**config.mk**
```make
export PLATFORM = asap7
export DESIGN_NAME = msftdvip_clint_apb_bridge
export DESIGN_NICKNAME = d
export VERILOG_FILES = /design/src/rtl/msftdvip_clint_apb_bridge.sv
export SDC_FILE = /design/constraint.sdc
export NUM_CORES = 1
export LEC_CHECK = 0
export BUFFER_PORTS_ARGS = -buffer_cell BUFx2_ASAP7_75t_R
export CAP_MARGIN = 10
export CORE_MARGIN = 3
export CORE_UTILIZATION = 43
export CORNER = BC
export CTS_CLUSTER_DIAMETER = 5
export DETAILED_ROUTE_END_ITERATION = 16
export PLACE_DENSITY = 0.72
export SYNTH_ARGS = -nofsm -noshare
export SYNTH_HDL_FRONTEND = slang
export SYNTH_SLANG_ARGS = --single-unit
```
**constraint.sdc**
```tcl
# times in ps, capacitances in fF
create_clock -name clk_i -period 361 [get_ports clk_i]
set_input_delay 36.1 -clock clk_i [delete_from_list [all_inputs] [get_ports clk_i]]
set_output_delay 36.1 -clock clk_i [all_outputs]
set_load 10 [all_outputs]
```
**src/rtl/msftdvip_clint_apb_bridge.sv**
```systemverilog
// APB slave front-end for the CLINT timer register port: window decode, one register
// access per transfer, and a bounded wait for the register port's ready.
module msftdvip_clint_apb_bridge #(
  parameter logic [31:0] BASE_ADDR = 32'h0200_0000,
  parameter int unsigned TIMEOUT   = 16
) (
  input  logic        clk_i,
  input  logic        rst_i,
  input  logic        psel_i,
  input  logic        penable_i,
  input  logic [31:0] paddr_i,
  input  logic        pwrite_i,
  input  logic [31:0] pwdata_i,
  input  logic [3:0]  pstrb_i,
  output logic [31:0] prdata_o,
  output logic        pready_o,
  output logic        pslverr_o,
  output logic        reg_en_o,
  output logic [31:0] reg_addr_o,
  output logic [31:0] reg_wdata_o,
  output logic        reg_we_o,
  input  logic [31:0] reg_rdata_i,
  input  logic        reg_ready_i
);

  typedef enum logic [1:0] {
    S_IDLE   = 2'd0,
    S_ISSUE  = 2'd1,
    S_RDWAIT = 2'd2,
    S_RESP   = 2'd3
  } state_t;

  localparam logic [7:0] LP_LAST_WAIT = 8'(TIMEOUT - 1);

  state_t      r_state;
  state_t      w_next;
  logic [7:0]  r_addr;
  logic [31:0] r_wdata;
  logic [31:0] r_rdata;
  logic        r_write;
  logic        r_err;
  logic [7:0]  r_cnt;

  logic w_setup;
  logic w_bad;
  logic w_issue;
  logic w_resp;

  assign w_setup = psel_i & ~penable_i;
  assign w_bad   = (paddr_i[31:8] != BASE_ADDR[31:8])
                 | (paddr_i[1:0] != 2'b00)
                 | (pwrite_i & (pstrb_i != 4'hF));

  // A decode error also spends one cycle in ISSUE, with the register port masked,
  // so that error responses land at T+2 like a zero-wait write.
  assign w_issue = (r_state == S_ISSUE) & ~r_err;
  assign w_resp  = (r_state == S_RESP);

  always_comb begin
    // NOTE: w_next gets a default before the case so every path assigns it and no latch is inferred.
    w_next = r_state;
    case (r_state)
      S_IDLE: begin
        if (w_setup) w_next = S_ISSUE;
      end
      S_ISSUE: begin
        if (!psel_i)                   w_next = S_IDLE;
        else if (r_err)                w_next = S_RESP;
        else if (reg_ready_i)          w_next = r_write ? S_RESP : S_RDWAIT;
        else if (r_cnt == LP_LAST_WAIT) w_next = S_RESP;
      end
      S_RDWAIT: begin
        w_next = psel_i ? S_RESP : S_IDLE;
      end
      S_RESP: begin
        w_next = S_IDLE;
      end
      default: begin
        w_next = S_IDLE;
      end
    endcase
  end

  always_ff @(posedge clk_i) begin
    // NOTE: every sequential assignment is non-blocking so all registers update from pre-edge values.
    if (rst_i) begin
      r_state <= S_IDLE;
      r_addr  <= '0;
      r_wdata <= '0;
      r_rdata <= '0;
      r_write <= 1'b0;
      r_err   <= 1'b0;
      r_cnt   <= '0;
    end else begin
      r_state <= w_next;
      case (r_state)
        S_IDLE: begin
          if (w_setup) begin
            r_addr  <= paddr_i[7:0];
            r_wdata <= pwdata_i;
            r_write <= pwrite_i;
            r_err   <= w_bad;
            r_cnt   <= '0;
          end
        end
        S_ISSUE: begin
          if (psel_i && !r_err && !reg_ready_i) begin
            if (r_cnt == LP_LAST_WAIT) r_err <= 1'b1;
            else                       r_cnt <= r_cnt + 8'd1;
          end
        end
        S_RDWAIT: begin
          r_rdata <= reg_rdata_i;
        end
        default: begin
        end
      endcase
    end
  end

  assign reg_en_o    = w_issue;
  assign reg_addr_o  = {24'h0, r_addr};
  assign reg_wdata_o = w_issue ? r_wdata : '0;
  assign reg_we_o    = w_issue & r_write;

  assign pready_o  = w_resp;
  assign pslverr_o = w_resp & r_err;
  assign prdata_o  = (w_resp && !r_err && !r_write) ? r_rdata : '0;

endmodule
```
==> results.tsv, run 1 <==
stage	metric	value	unit
pwr	total_power	0.766	mW
route	firstDrtPassIters	4	
placed_design	placedCellCount	691	
timing	finalCritPeriodShare	0.876	
finish	drive_above_1_share	0.482	
route	detail_route.wl_per_cell	2.46	microns
worst_setup_path	slowest_delay	62	ps
global_routing	grt_pass1_vias	4397	
worst_setup_path	crit_type	reg2out	
placed_design	io_buffers	181	
global_routing	overflow	0	
die	die_area	315	sq um
route	via_count	4702	
global_routing	track_usage	0.0651	
synthesis	synth_common_cells	84 x DFFHQNx1, 77 x NAND2x1, 76 x OA211x2	
timing	hold_violations	0	
synthesis	avgSynthCellArea	0.130	sq um
pwr	leakagePower	42.7	nW
clocking	postCtsSetupRepairBufs	0	
synthesis	synthDistinctLibCells	29	
die	die_w	17.7	microns
clocking	cts_buffer_depth	2	
synthesis	postSynthCellCount	456	
finish	instances_no_fill	708	
timing	setup_viol	0	
flow_run	drv_cap	0	
synthesis	synth_top_area_frac	0.413	
clocking	ctsResizeCount	0	
synthesis	ys.warnings.count	1	
timing	fin_tns_setup	0	ps
outcome	outcome	completed	
clocking	clk_pin_slew	19	ps
pwr	worst_ir_drop_vdd	3.29	mV
timing	drv_slew	0	
worst_setup_path	path_cells	INVx1 > OR3x1 > BUFx6f > NOR2x1 > BUFx2	
synthesis	synth.largest_area_cell	DFFHQNx1	
worst_setup_path	crit_fanout	20	
placed_design	hpwl	1420	microns
synthesis	postSynth.asyncResetShare	0	
global_routing	grt_max_degree	62	
clocking	clock_sinks	84	
route	detail-route-antenna-nets	0	
synthesis	syn-cell-area	59.3	sq um
die	rows	42	
finish	n_antenna_cell	0	
clocking	hold_buffers	1	
worst_setup_path	cp_slowest_cell	OR3x1	
pwr	pwr_density_cell	10300	nW/um^2
die	die_h	17.7	microns
hold_path	hold_path.class	in2reg	
die	core_area	132	sq um
die	start_util	0.448	
synthesis	ys.flop_type	DFFHQNx1	
synthesis	synthTopCellsByArea	DFFHQNx1 41%, OA211x2 15%, NAND2x1 11%, NOR2x1 10%, BUFx2 6.8%	
synthesis	ys_ff_latch	84	
route	finalWirelength	1740	microns
worst_setup_path	cp-end-kind	output port	
die	ios	206	
finish	nNetsFinal	725	
clocking	cts-root-buf	BUFx4	
synthesis	synth.most_common_cell	DFFHQNx1	
worst_setup_path	arrival	280	ps
timing	min_period	316	ps
clocking	numCtsBuffers	9	
clocking	htreeDepth	3	
synthesis	yosysSeqAreaShare	0.413	
route	drtIter0Drc	144	
worst_setup_path	cp-start-kind	flop	
timing	clock.fmax	3160	MHz
timing	relSlewSlack	0.551	
global_routing	grt_pass1_wl	2550	microns
route	post-route-drc-count	0	
finish	area_delta_synth_final	24.9	%
timing	worst_pin_slew	144	ps
worst_setup_path	cp.required	325	ps
route	vias_per_cell	6.64	
timing	rsz0062_at_grt	no	
placed_design	gp_congestion	0.561	
clocking	cts_tree	done	
clocking	clk_latency	48	ps
timing	fin_skew	2.54	ps
==> stage by stage <==
stage          area, sq um  hold WS (ps)  setup slack (ps)  utilization
5_1_grt               74.0          2.86              35.1        0.560
3_5_place_dp          72.2          47.6               100        0.546
2_1_floorplan         60.3          31.4               147            -
4_1_cts               74.0          4.33              46.0        0.560
6_report              74.0          6.22              44.7        0.560
3_3_place_gp          72.2          48.2               104        0.546
==> worst max-delay path, delay by kind of cell (launching register included) <==
kind                   cells  cell delay, ps
AND/OR/NAND/NOR            2              72
flip-flops                 1              59
buffers and inverters      3              85
==> per-layer routing <==
metal / up-vias / routed length, microns / GRT usage
M1: 1830 / - / -
M2: 2395 / 544 / 0.116
M3: 347 / 640 / 0.100
M4: 128 / 368 / 0.0668
M5: 2 / 188 / 0.0454
M6: 0 / 0 / 0
M7: - / 0 / 0
==> placed cells by master (no fill, tap or decap) <==
master | netlist | layout
BUFx6f | 1 | 2
AND5x1 | 2 | 2
OA221x2 | 1 | 1
AO22x1 | 1 | 1
NAND2x1 | 77 | 76
BUFx2 | 55 | 183
OAI21x1 | 2 | 2
OR5x1 | 4 | 4
INVx3 | 0 | 1
AO211x2 | 3 | 3
INVx1 | 28 | 28
OA21x2 | 2 | 2
OA22x2 | 1 | 1
OR2x2 | 3 | 3
BUFx4f | 0 | 3
TIELOx1 | 1 | 24
NOR2x1 | 70 | 70
AOI22x1 | 1 | 1
OR3x1 | 6 | 5
AND3x1 | 5 | 5
NOR3x1 | 2 | 2
OA211x2 | 76 | 76
NAND2x2 | 1 | 2
OR3x2 | 0 | 1
INVx5 | 0 | 1
DFFHQNx1 | 84 | 84
OA31x2 | 3 | 3
BUFx12 | 0 | 1
AND2x2 | 5 | 5
AOI211x1 | 2 | 2
BUFx3 | 3 | 4
AND4x1 | 7 | 7
AO21x1 | 1 | 1
OR4x1 | 9 | 9
BUFx4 | 0 | 9
==> report_power, final <==
group | leakage (nW) | internal [mW] | switching (mW)
sequential | 13.7 | 0.375 | 0.0170
combinational | 27.6 | 0.0608 | 0.0867
clock | 1.35 | 0.105 | 0.121
==> final timing paths <==
kind             startpoint  slack [ps]               to  cells after the start
max              r_state[1]          45  reg_wdata_o[21]                      5
max reg2reg      r_state[0]         102      r_wdata[15]                      5
min reg2reg        r_cnt[3]          49         r_cnt[3]                      2
min          reg_rdata_i[0]           6       r_rdata[0]                      2
==> registers in the layout (all words and copies together) (netlist names) <==
| signal | cells |
|---|---|
| r_rdata | 32 |
| r_cnt | 8 |
| r_write | 1 |
| r_wdata | 32 |
| r_addr | 8 |
| r_err | 1 |
| r_state | 2 |
==> cell families (layout without fill, tap and decap cells) <==
logic type | count (synthesis) | in the layout | share of synthesized area
buf+inv | 87 | 232 | 0.0952
flops | 84 | 84 | 0.413
other cells | 1 | 24 | 0.000738
compound gates | 93 | 93 | 0.198
simple gates | 191 | 191 | 0.292
==> cell type report <==
cell class / instances / area [sq um]
well taps: 84 / 2.45
tie cells: 24 / 1.05
clock inverters: 2 / 0.175
fillers: 701 / 58.2
multi-input cells: 284 / 29.1
flip-flops and latches: 84 / 24.5
inverters: 28 / 1.22
repair buffers: 188 / 13.9
clock buffers: 14 / 1.57
Power figures use the tool's default switching activity.
==> run 2: changes to the inputs <==
--- a/config.mk
+++ b/config.mk
@@ -5,6 +5,7 @@
 export SDC_FILE = /design/constraint.sdc
 export NUM_CORES = 1
 export LEC_CHECK = 0
+export ABC_AREA = 1
 export BUFFER_PORTS_ARGS = -buffer_cell BUFx2_ASAP7_75t_R
 export CAP_MARGIN = 10
 export CORE_MARGIN = 3
@@ -12,7 +13,7 @@
 export CORNER = BC
 export CTS_CLUSTER_DIAMETER = 5
 export DETAILED_ROUTE_END_ITERATION = 16
-export PLACE_DENSITY = 0.72
+export PLACE_DENSITY = 0.71
 export SYNTH_ARGS = -nofsm -noshare
 export SYNTH_HDL_FRONTEND = slang
 export SYNTH_SLANG_ARGS = --single-unit
==> run 2 against run 1 <==
  * Clock-buffer cell count is 1 lower
  * Via count shrank 0.15%
  * Largest cell class unchanged
  * Design area increased by 4.0%
  * Clock skew grew 0.36 ps
  * Global-route usage is 0.12 points lower
  * Area after synthesis increased by 5.5%
  * Sequential power hardly changed
  * Clock power down 5%
==> results.tsv, run 2 <==
stage	metric	value	unit
worst_setup_path	path_cells	INVx3 > NOR2x2 > NAND2x2 > BUFx3 > NOR2x1 > BUFx2	
outcome	outcome	completed	
synthesis	ys.flop_type	DFFHQNx1	
die	start_util	0.449	
hold_path	hold_path.class	in2reg	
route	drtIter0Drc	113	
timing	relSlewSlack	0.347	
placed_design	place_area	74.9	sq um
worst_setup_path	cp-end-kind	output port	
route	firstDrtPassIters	3	
route	finalWirelength	1770	microns
timing	holdWs	4.46	ps
worst_setup_path	cp.required	325	ps
finish	nNetsFinal	765	
clocking	clock_sinks	84	
synthesis	syn-cell-area	62.5	sq um
worst_setup_path	crit_type	reg2out	
timing	fin_skew	2.90	ps
global_routing	grt_pass1_vias	4466	
timing	clock.fmax	3470	MHz
synthesis	synth.largest_area_cell	DFFHQNx1	
worst_setup_path	crit_fanout	34	
synthesis	synth_common_cells	94 x NOR2x1, 93 x NAND2x1, 84 x DFFHQNx1	
die	die_h	18.1	microns
timing	finalCritPeriodShare	0.798	
timing	min_period	288	ps
synthesis	synthDistinctLibCells	25	
clocking	ctsResizeCount	0	
placed_design	hpwl	1450	microns
finish	area_delta_synth_final	23.1	%
clocking	clk_latency	48	ps
worst_setup_path	arrival	252	ps
route	via_count	4695	
route	detail-route-antenna-nets	0	
finish	fillers	748	
finish	n_antenna_cell	0	
synthesis	synthTopCellsByArea	DFFHQNx1 39%, NOR2x1 13%, NAND2x1 13%, OA211x2 12%, BUFx2 5.5%	
clocking	numCtsBuffers	9	
worst_setup_path	cp_slowest_cell	DFFHQNx1	
timing	drv_slew	0	
finish	layout_commonest_cell	BUFx2	
timing	worst_pin_slew	209	ps
synthesis	yosysSeqAreaShare	0.392	
pwr	worst_ir_drop_vdd	3.21	mV
synthesis	synth_compound_gate_area_share	0.191	
worst_setup_path	critical_path_buf_inv_count	3	
placed_design	io_buffers	181	
synthesis	synthSimpleGateAreaFrac	0.311	
synthesis	synth.most_common_cell	NOR2x1	
synthesis	postSynthCellCount	489	
route	vias_per_cell	6.26	
timing	fin_tns_setup	0	ps
die	die_w	18.1	microns
clocking	postCtsSetupRepairBufs	0	
synthesis	ys.warnings.count	1	
pwr	pwr_density_cell	9960	nW/um^2
route	wl_m2	558	microns
pwr	total_power	0.767	mW
clocking	htreeDepth	3	
placed_design	gp_congestion	0.548	
synthesis	synth-adder-area-share	0	
synthesis	postSynth.asyncResetShare	0	
timing	rsz0062_at_grt	no	
die	core_area	139	sq um
worst_setup_path	critPathTopFamily	buffers and inverters	
worst_setup_path	slowest_delay	57	ps
finish	final_cell_mix	190 x BUFx2, 94 x NOR2x1, 93 x NAND2x1, 84 x DFFHQNx1, 65 x OA211x2	
route	detail_route.wl_per_cell	2.37	microns
finish	drive_above_1_share	0.470	
synthesis	synth_comb_area_leader	simple AND/OR/NAND/NOR gates	
global_routing	grt_max_degree	77	
clocking	cts_buffer_depth	2	
synthesis	synth_top_area_frac	0.392	
die	rows	43	
clocking	cts_tree	done	
clocking	clk_pin_slew	18	ps
route	post-route-drc-count	0	
global_routing	overflow	0	
global_routing	grt_pass1_wl	2570	microns
die	die_area	326	sq um
flow_run	drv_cap	0	
synthesis	synthXorXnorAreaFrac	0.00513	
timing	hold_violations	0	
clocking	cts-root-buf	BUFx4	
synthesis	ys_ff_latch	84	
finish	design_area	77.0	sq um
synthesis	avgSynthCellArea	0.128	sq um
finish	top_regs	r_rdata x32, r_wdata x32	
timing	setup_viol	0	
pwr	leakagePower	45.0	nW
global_routing	track_usage	0.0639	
route	wl_m3	649	microns
die	ios	206	
worst_setup_path	cp-start-kind	flop	
route	wl_m4	336	microns
## run 2: area by class of cell
class / instances / area, sq um / share of cell area
tap: 86 / 2.51 / 0.0326
tie: 24 / 1.05 / 0.0136
timing repair buffer: 192 / 14.2 / 0.184
clock inverter: 3 / 0.248 / 0.00322
multi-input combinational: 318 / 31.7 / 0.412
inverter: 30 / 1.40 / 0.0182
clock buffer: 13 / 1.37 / 0.0178
sequential: 84 / 24.5 / 0.318
## run 2: per-layer routing
metal  GRT usage  up-vias  share of wire
M1             -     1883              -
M2         0.111     2297           0.31
M3         0.104      359           0.37
M4        0.0594      154           0.19
M5        0.0482        2           0.13
M6             0        0              0
M7             0        -              0
## run 2: path summary, 6_finish.rpt
check	endpoint	slack, ps	depth (start not counted)	start
hold reg to reg	r_cnt[5]	52	2	r_cnt[5]
setup reg to reg	r_cnt[3]	123	8	r_state[1]
hold / removal	r_write	4	2	pwrite_i
setup / recovery	reg_wdata_o[3]	73	6	r_state[1]
## run 2: logic make-up (layout without fill, tap and decap cells)
| family | count (synthesis) | count (layout) |
|---|---|---|
| other | 1 | 24 |
| DFF | 84 | 84 |
| AOI/OAI and AO/OA | 106 | 106 |
| and+or+nand+nor | 210 | 210 |
| xor gates and xnor gates | 2 | 2 |
| buffers and inverters | 86 | 238 |
## run 2: report_power, final
group | internal [mW] | leakage [nW] | switching (mW)
Combinational | 0.0639 | 30.0 | 0.0951
Clock | 0.0939 | 1.22 | 0.122
Sequential | 0.376 | 13.7 | 0.0160
## run 2: metrics by stage
| step | setup slack, ps | util | cells |
|---|---|---|---|
| floorplan | 154 | - | 512 |
| global placement | 125 | 0.538 | 728 |
| detailed placement | 123 | 0.538 | 728 |
| CTS | 72.5 | 0.552 | 747 |
| global route | 61.7 | 0.553 | 750 |
| finish | 72.8 | 0.553 | 750 |
## run 2: timing repair
item                                    CTS  global route
hold endpoints to repair                  3             3
endpoints found under the setup margin    0             0
hold buffers                              3             3
## run 2: worst register-to-register path, stage delays in order (launching register included)
cell,delay (ps)
DFFHQNx1,57
INVx3,19
NOR2x2,15
NAND2x2,10
BUFx3,42
OAI21x1,31
NAND2x2,30
NAND2x1,13
AOI21x1,9
==> run 3: changes to the inputs <==
==> constraint.sdc (replaced) <==
# times in ps, capacitances in fF
create_clock -name clk_i -period 280 [get_ports clk_i]
set_input_delay 28 -clock clk_i [delete_from_list [all_inputs] [get_ports clk_i]]
set_output_delay 28 -clock clk_i [all_outputs]
set_load 10 [all_outputs]
==> run 3 against run 2 <==
  * Design area up 7.0%
  * Sequential share of layout area down 2.1 points
  * Worst hold slack better by 1.9 ps
  * Worst setup slack worse by 63 ps
  * Register-to-register slack worse by 79 ps
  * First-iteration DRC count up 27%
  * Power up 35%
  * Utilization up 3.9 points
  * Clock skew down 0.67 ps
  * Final cell count up 8.9%
  * Die area unchanged
  * Sequential power up 29%
  * Largest power group unchanged
==> results.tsv, run 3 (synthesis gave the netlist of run 2 again) <==
stage	metric	value	unit
outcome	outcome	completed	
worst_setup_path	cp-start-kind	flop	
placed_design	io_buffers	181	
timing	holdWs	6.39	ps
route	detail-route-antenna-nets	0	
timing	clock.fmax	3700	MHz
finish	final_cell_mix	256 x BUFx2, 94 x NOR2x1, 93 x NAND2x1, 84 x DFFHQNx1, 65 x OA211x2	
placed_design	hpwl	1490	microns
finish	top_regs	r_rdata x32, r_wdata x32	
route	via_count	5054	
worst_setup_path	cp_slowest_cell	DFFHQNx1	
clocking	clock_sinks	84	
clocking	htreeDepth	3	
route	drtIter0Drc	144	
hold_path	hold_start	paddr_i[6]	
finish	fillers	766	
finish	layout_commonest_cell	BUFx2	
pwr	pwr_density_cell	12600	nW/um^2
die	die_h	18.1	microns
die	die_area	326	sq um
timing	fin_tns_setup	0	ps
pwr	leakagePower	48.5	nW
clocking	numCtsBuffers	9	
worst_setup_path	cp.required	252	ps
clocking	cts_buffer_depth	2	
route	firstDrtPassIters	4	
finish	n_antenna_cell	0	
pwr	worst_ir_drop_vdd	4.66	mV
hold_path	whs_path_depth	3	
timing	worst_pin_slew	96.6	ps
timing	fin_skew	2.23	ps
worst_setup_path	timing.rr.end	r_wdata[3]	
finish	drive_above_1_share	0.518	
worst_setup_path	critical_path_buf_inv_count	3	
die	rows	43	
finish	multi_input_area	31.7	sq um
clocking	cts_tree	done	
worst_setup_path	slowest_delay	57	ps
timing	finalCritPeriodShare	0.964	
global_routing	overflow	0	
worst_setup_path	crit_fanout	34	
worst_setup_path	crit_start	r_state[1]	
worst_setup_path	arrival	242	ps
global_routing	grt_pass1_vias	4918	
die	ios	206	
finish	area_delta_synth_final	31.7	%
route	vias_per_cell	6.19	
clocking	clk_latency	47	ps
die	die_w	18.1	microns
pwr	power.share.clock	0.294	
pwr	seq_power_share	0.487	
worst_setup_path	crit_type	reg2out	
pwr	p_sw	0.301	mW
timing	setup_viol	0	
pwr	total_power	1.04	mW
flow_run	drv_cap	0	
route	detail_route.wl_per_cell	2.28	microns
placed_design	gp_congestion	0.548	
die	start_util	0.449	
global_routing	grt_pass1_wl	2740	microns
clocking	ctsResizeCount	0	
timing	drv_slew	0	
hold_path	whs_endpoint	r_addr[6]	
worst_setup_path	r2r_start	r_state[0]	
global_routing	track_usage	0.0677	
clocking	cts-root-buf	BUFx4	
route	post-route-drc-count	0	
pwr	internal_power	0.738	mW
timing	relSlewSlack	0.698	
finish	seq_area	24.5	sq um
route	finalWirelength	1870	microns
worst_setup_path	cp-end-kind	output port	
hold_path	hold_path.class	in2reg	
worst_setup_path	critPathTopFamily	buffers and inverters	
pwr	power_frac_comb	0.220	
pwr	swShare	0.289	
die	core_area	139	sq um
global_routing	grt_max_degree	65	
worst_setup_path	r2r.worst_path.cells	5	
clocking	clk_pin_slew	18	ps
worst_setup_path	path_cells	INVx3 > NOR2x2 > NAND2x2 > BUFx6f > NOR2x1 > BUFx2	
timing	rsz0062_at_grt	no	
timing	min_period	270	ps
timing	hold_violations	0	
worst_setup_path	r2r_setup_slack	44	ps
finish	nNetsFinal	834	
[run 3: cell types whose count changed in the layout (fill, tap and decap cells not counted)]
cell / before / now
INVx5: 1 / 0
BUFx3: 3 / 1
BUFx12: 1 / 0
BUFx6f: 2 / 5
INVx3: 3 / 1
BUFx2: 190 / 256
BUFx4f: 0 / 3
BUFx24: 0 / 1
[run 3: what timing repair did]
item,in CTS,in global routing
setup buffers,0,0
endpoints found under the hold margin,78,0
hold buffers,74,0
[run 3: power groups by stage]
| stage | clock, mW | sequential, mW | combinational (mW) |
|---|---|---|---|
| after floorplan | 0 | 0.519 | 0.169 |
| after global placement | 0 | 0.522 | 0.202 |
| after detailed placement | 0 | 0.522 | 0.204 |
| after CTS | 0.309 | 0.506 | 0.228 |
| after global routing | 0.321 | 0.506 | 0.238 |
| final | 0.305 | 0.505 | 0.228 |
[run 3: worst max-delay path by stage]
stage | end | cells past startpoint | slack, ps
finish | reg_wdata_o[1] | 6 | 10
global route | reg_wdata_o[10] | 6 | 4
CTS | reg_wdata_o[9] | 6 | 21
detailed placement | r_wdata[6] | 6 | 49
global placement | r_wdata[4] | 6 | 55
floorplan | prdata_o[0] | 5 | 82
[run 3: worst reg2reg max path: stages, from the launching register on]
cell and delay (ps):
DFFHQNx1 63, NAND2x2 20, NOR2x2 24, INVx2 31, BUFx6f 35, OA211x2 56
[run 3: area by class of cell]
type,count,share of cell area
clock buffers,14,0.0216
multi-input cells,318,0.385
inverters,30,0.0170
repair buffers,261,0.236
tie cells,24,0.0127
flip-flops and latches,84,0.297
well taps,86,0.0304
[run 3: through the flow]
stage / util / setup slack, ps / cells / area (sq um)
after global routing: 0.592 / 4.47 / 817 / 82.4
after global placement: 0.540 / 54.7 / 729 / 75.2
after floorplan: - / 81.6 / 512 / 63.5
after detailed placement: 0.540 / 48.8 / 729 / 75.2
after CTS: 0.592 / 21.2 / 817 / 82.4
final: 0.592 / 10.0 / 817 / 82.4
[run 3: per-layer routing]
| layer | up-vias | wire [microns] | track usage |
|---|---|---|---|
| M7 | - | 0 | 0 |
| M2 | 2527 | 595 | 0.123 |
| M5 | 0 | 193 | 0.0431 |
| M4 | 140 | 325 | 0.0543 |
| M3 | 368 | 750 | 0.117 |
| M6 | 0 | 0 | 0 |
| M1 | 2019 | - | - |
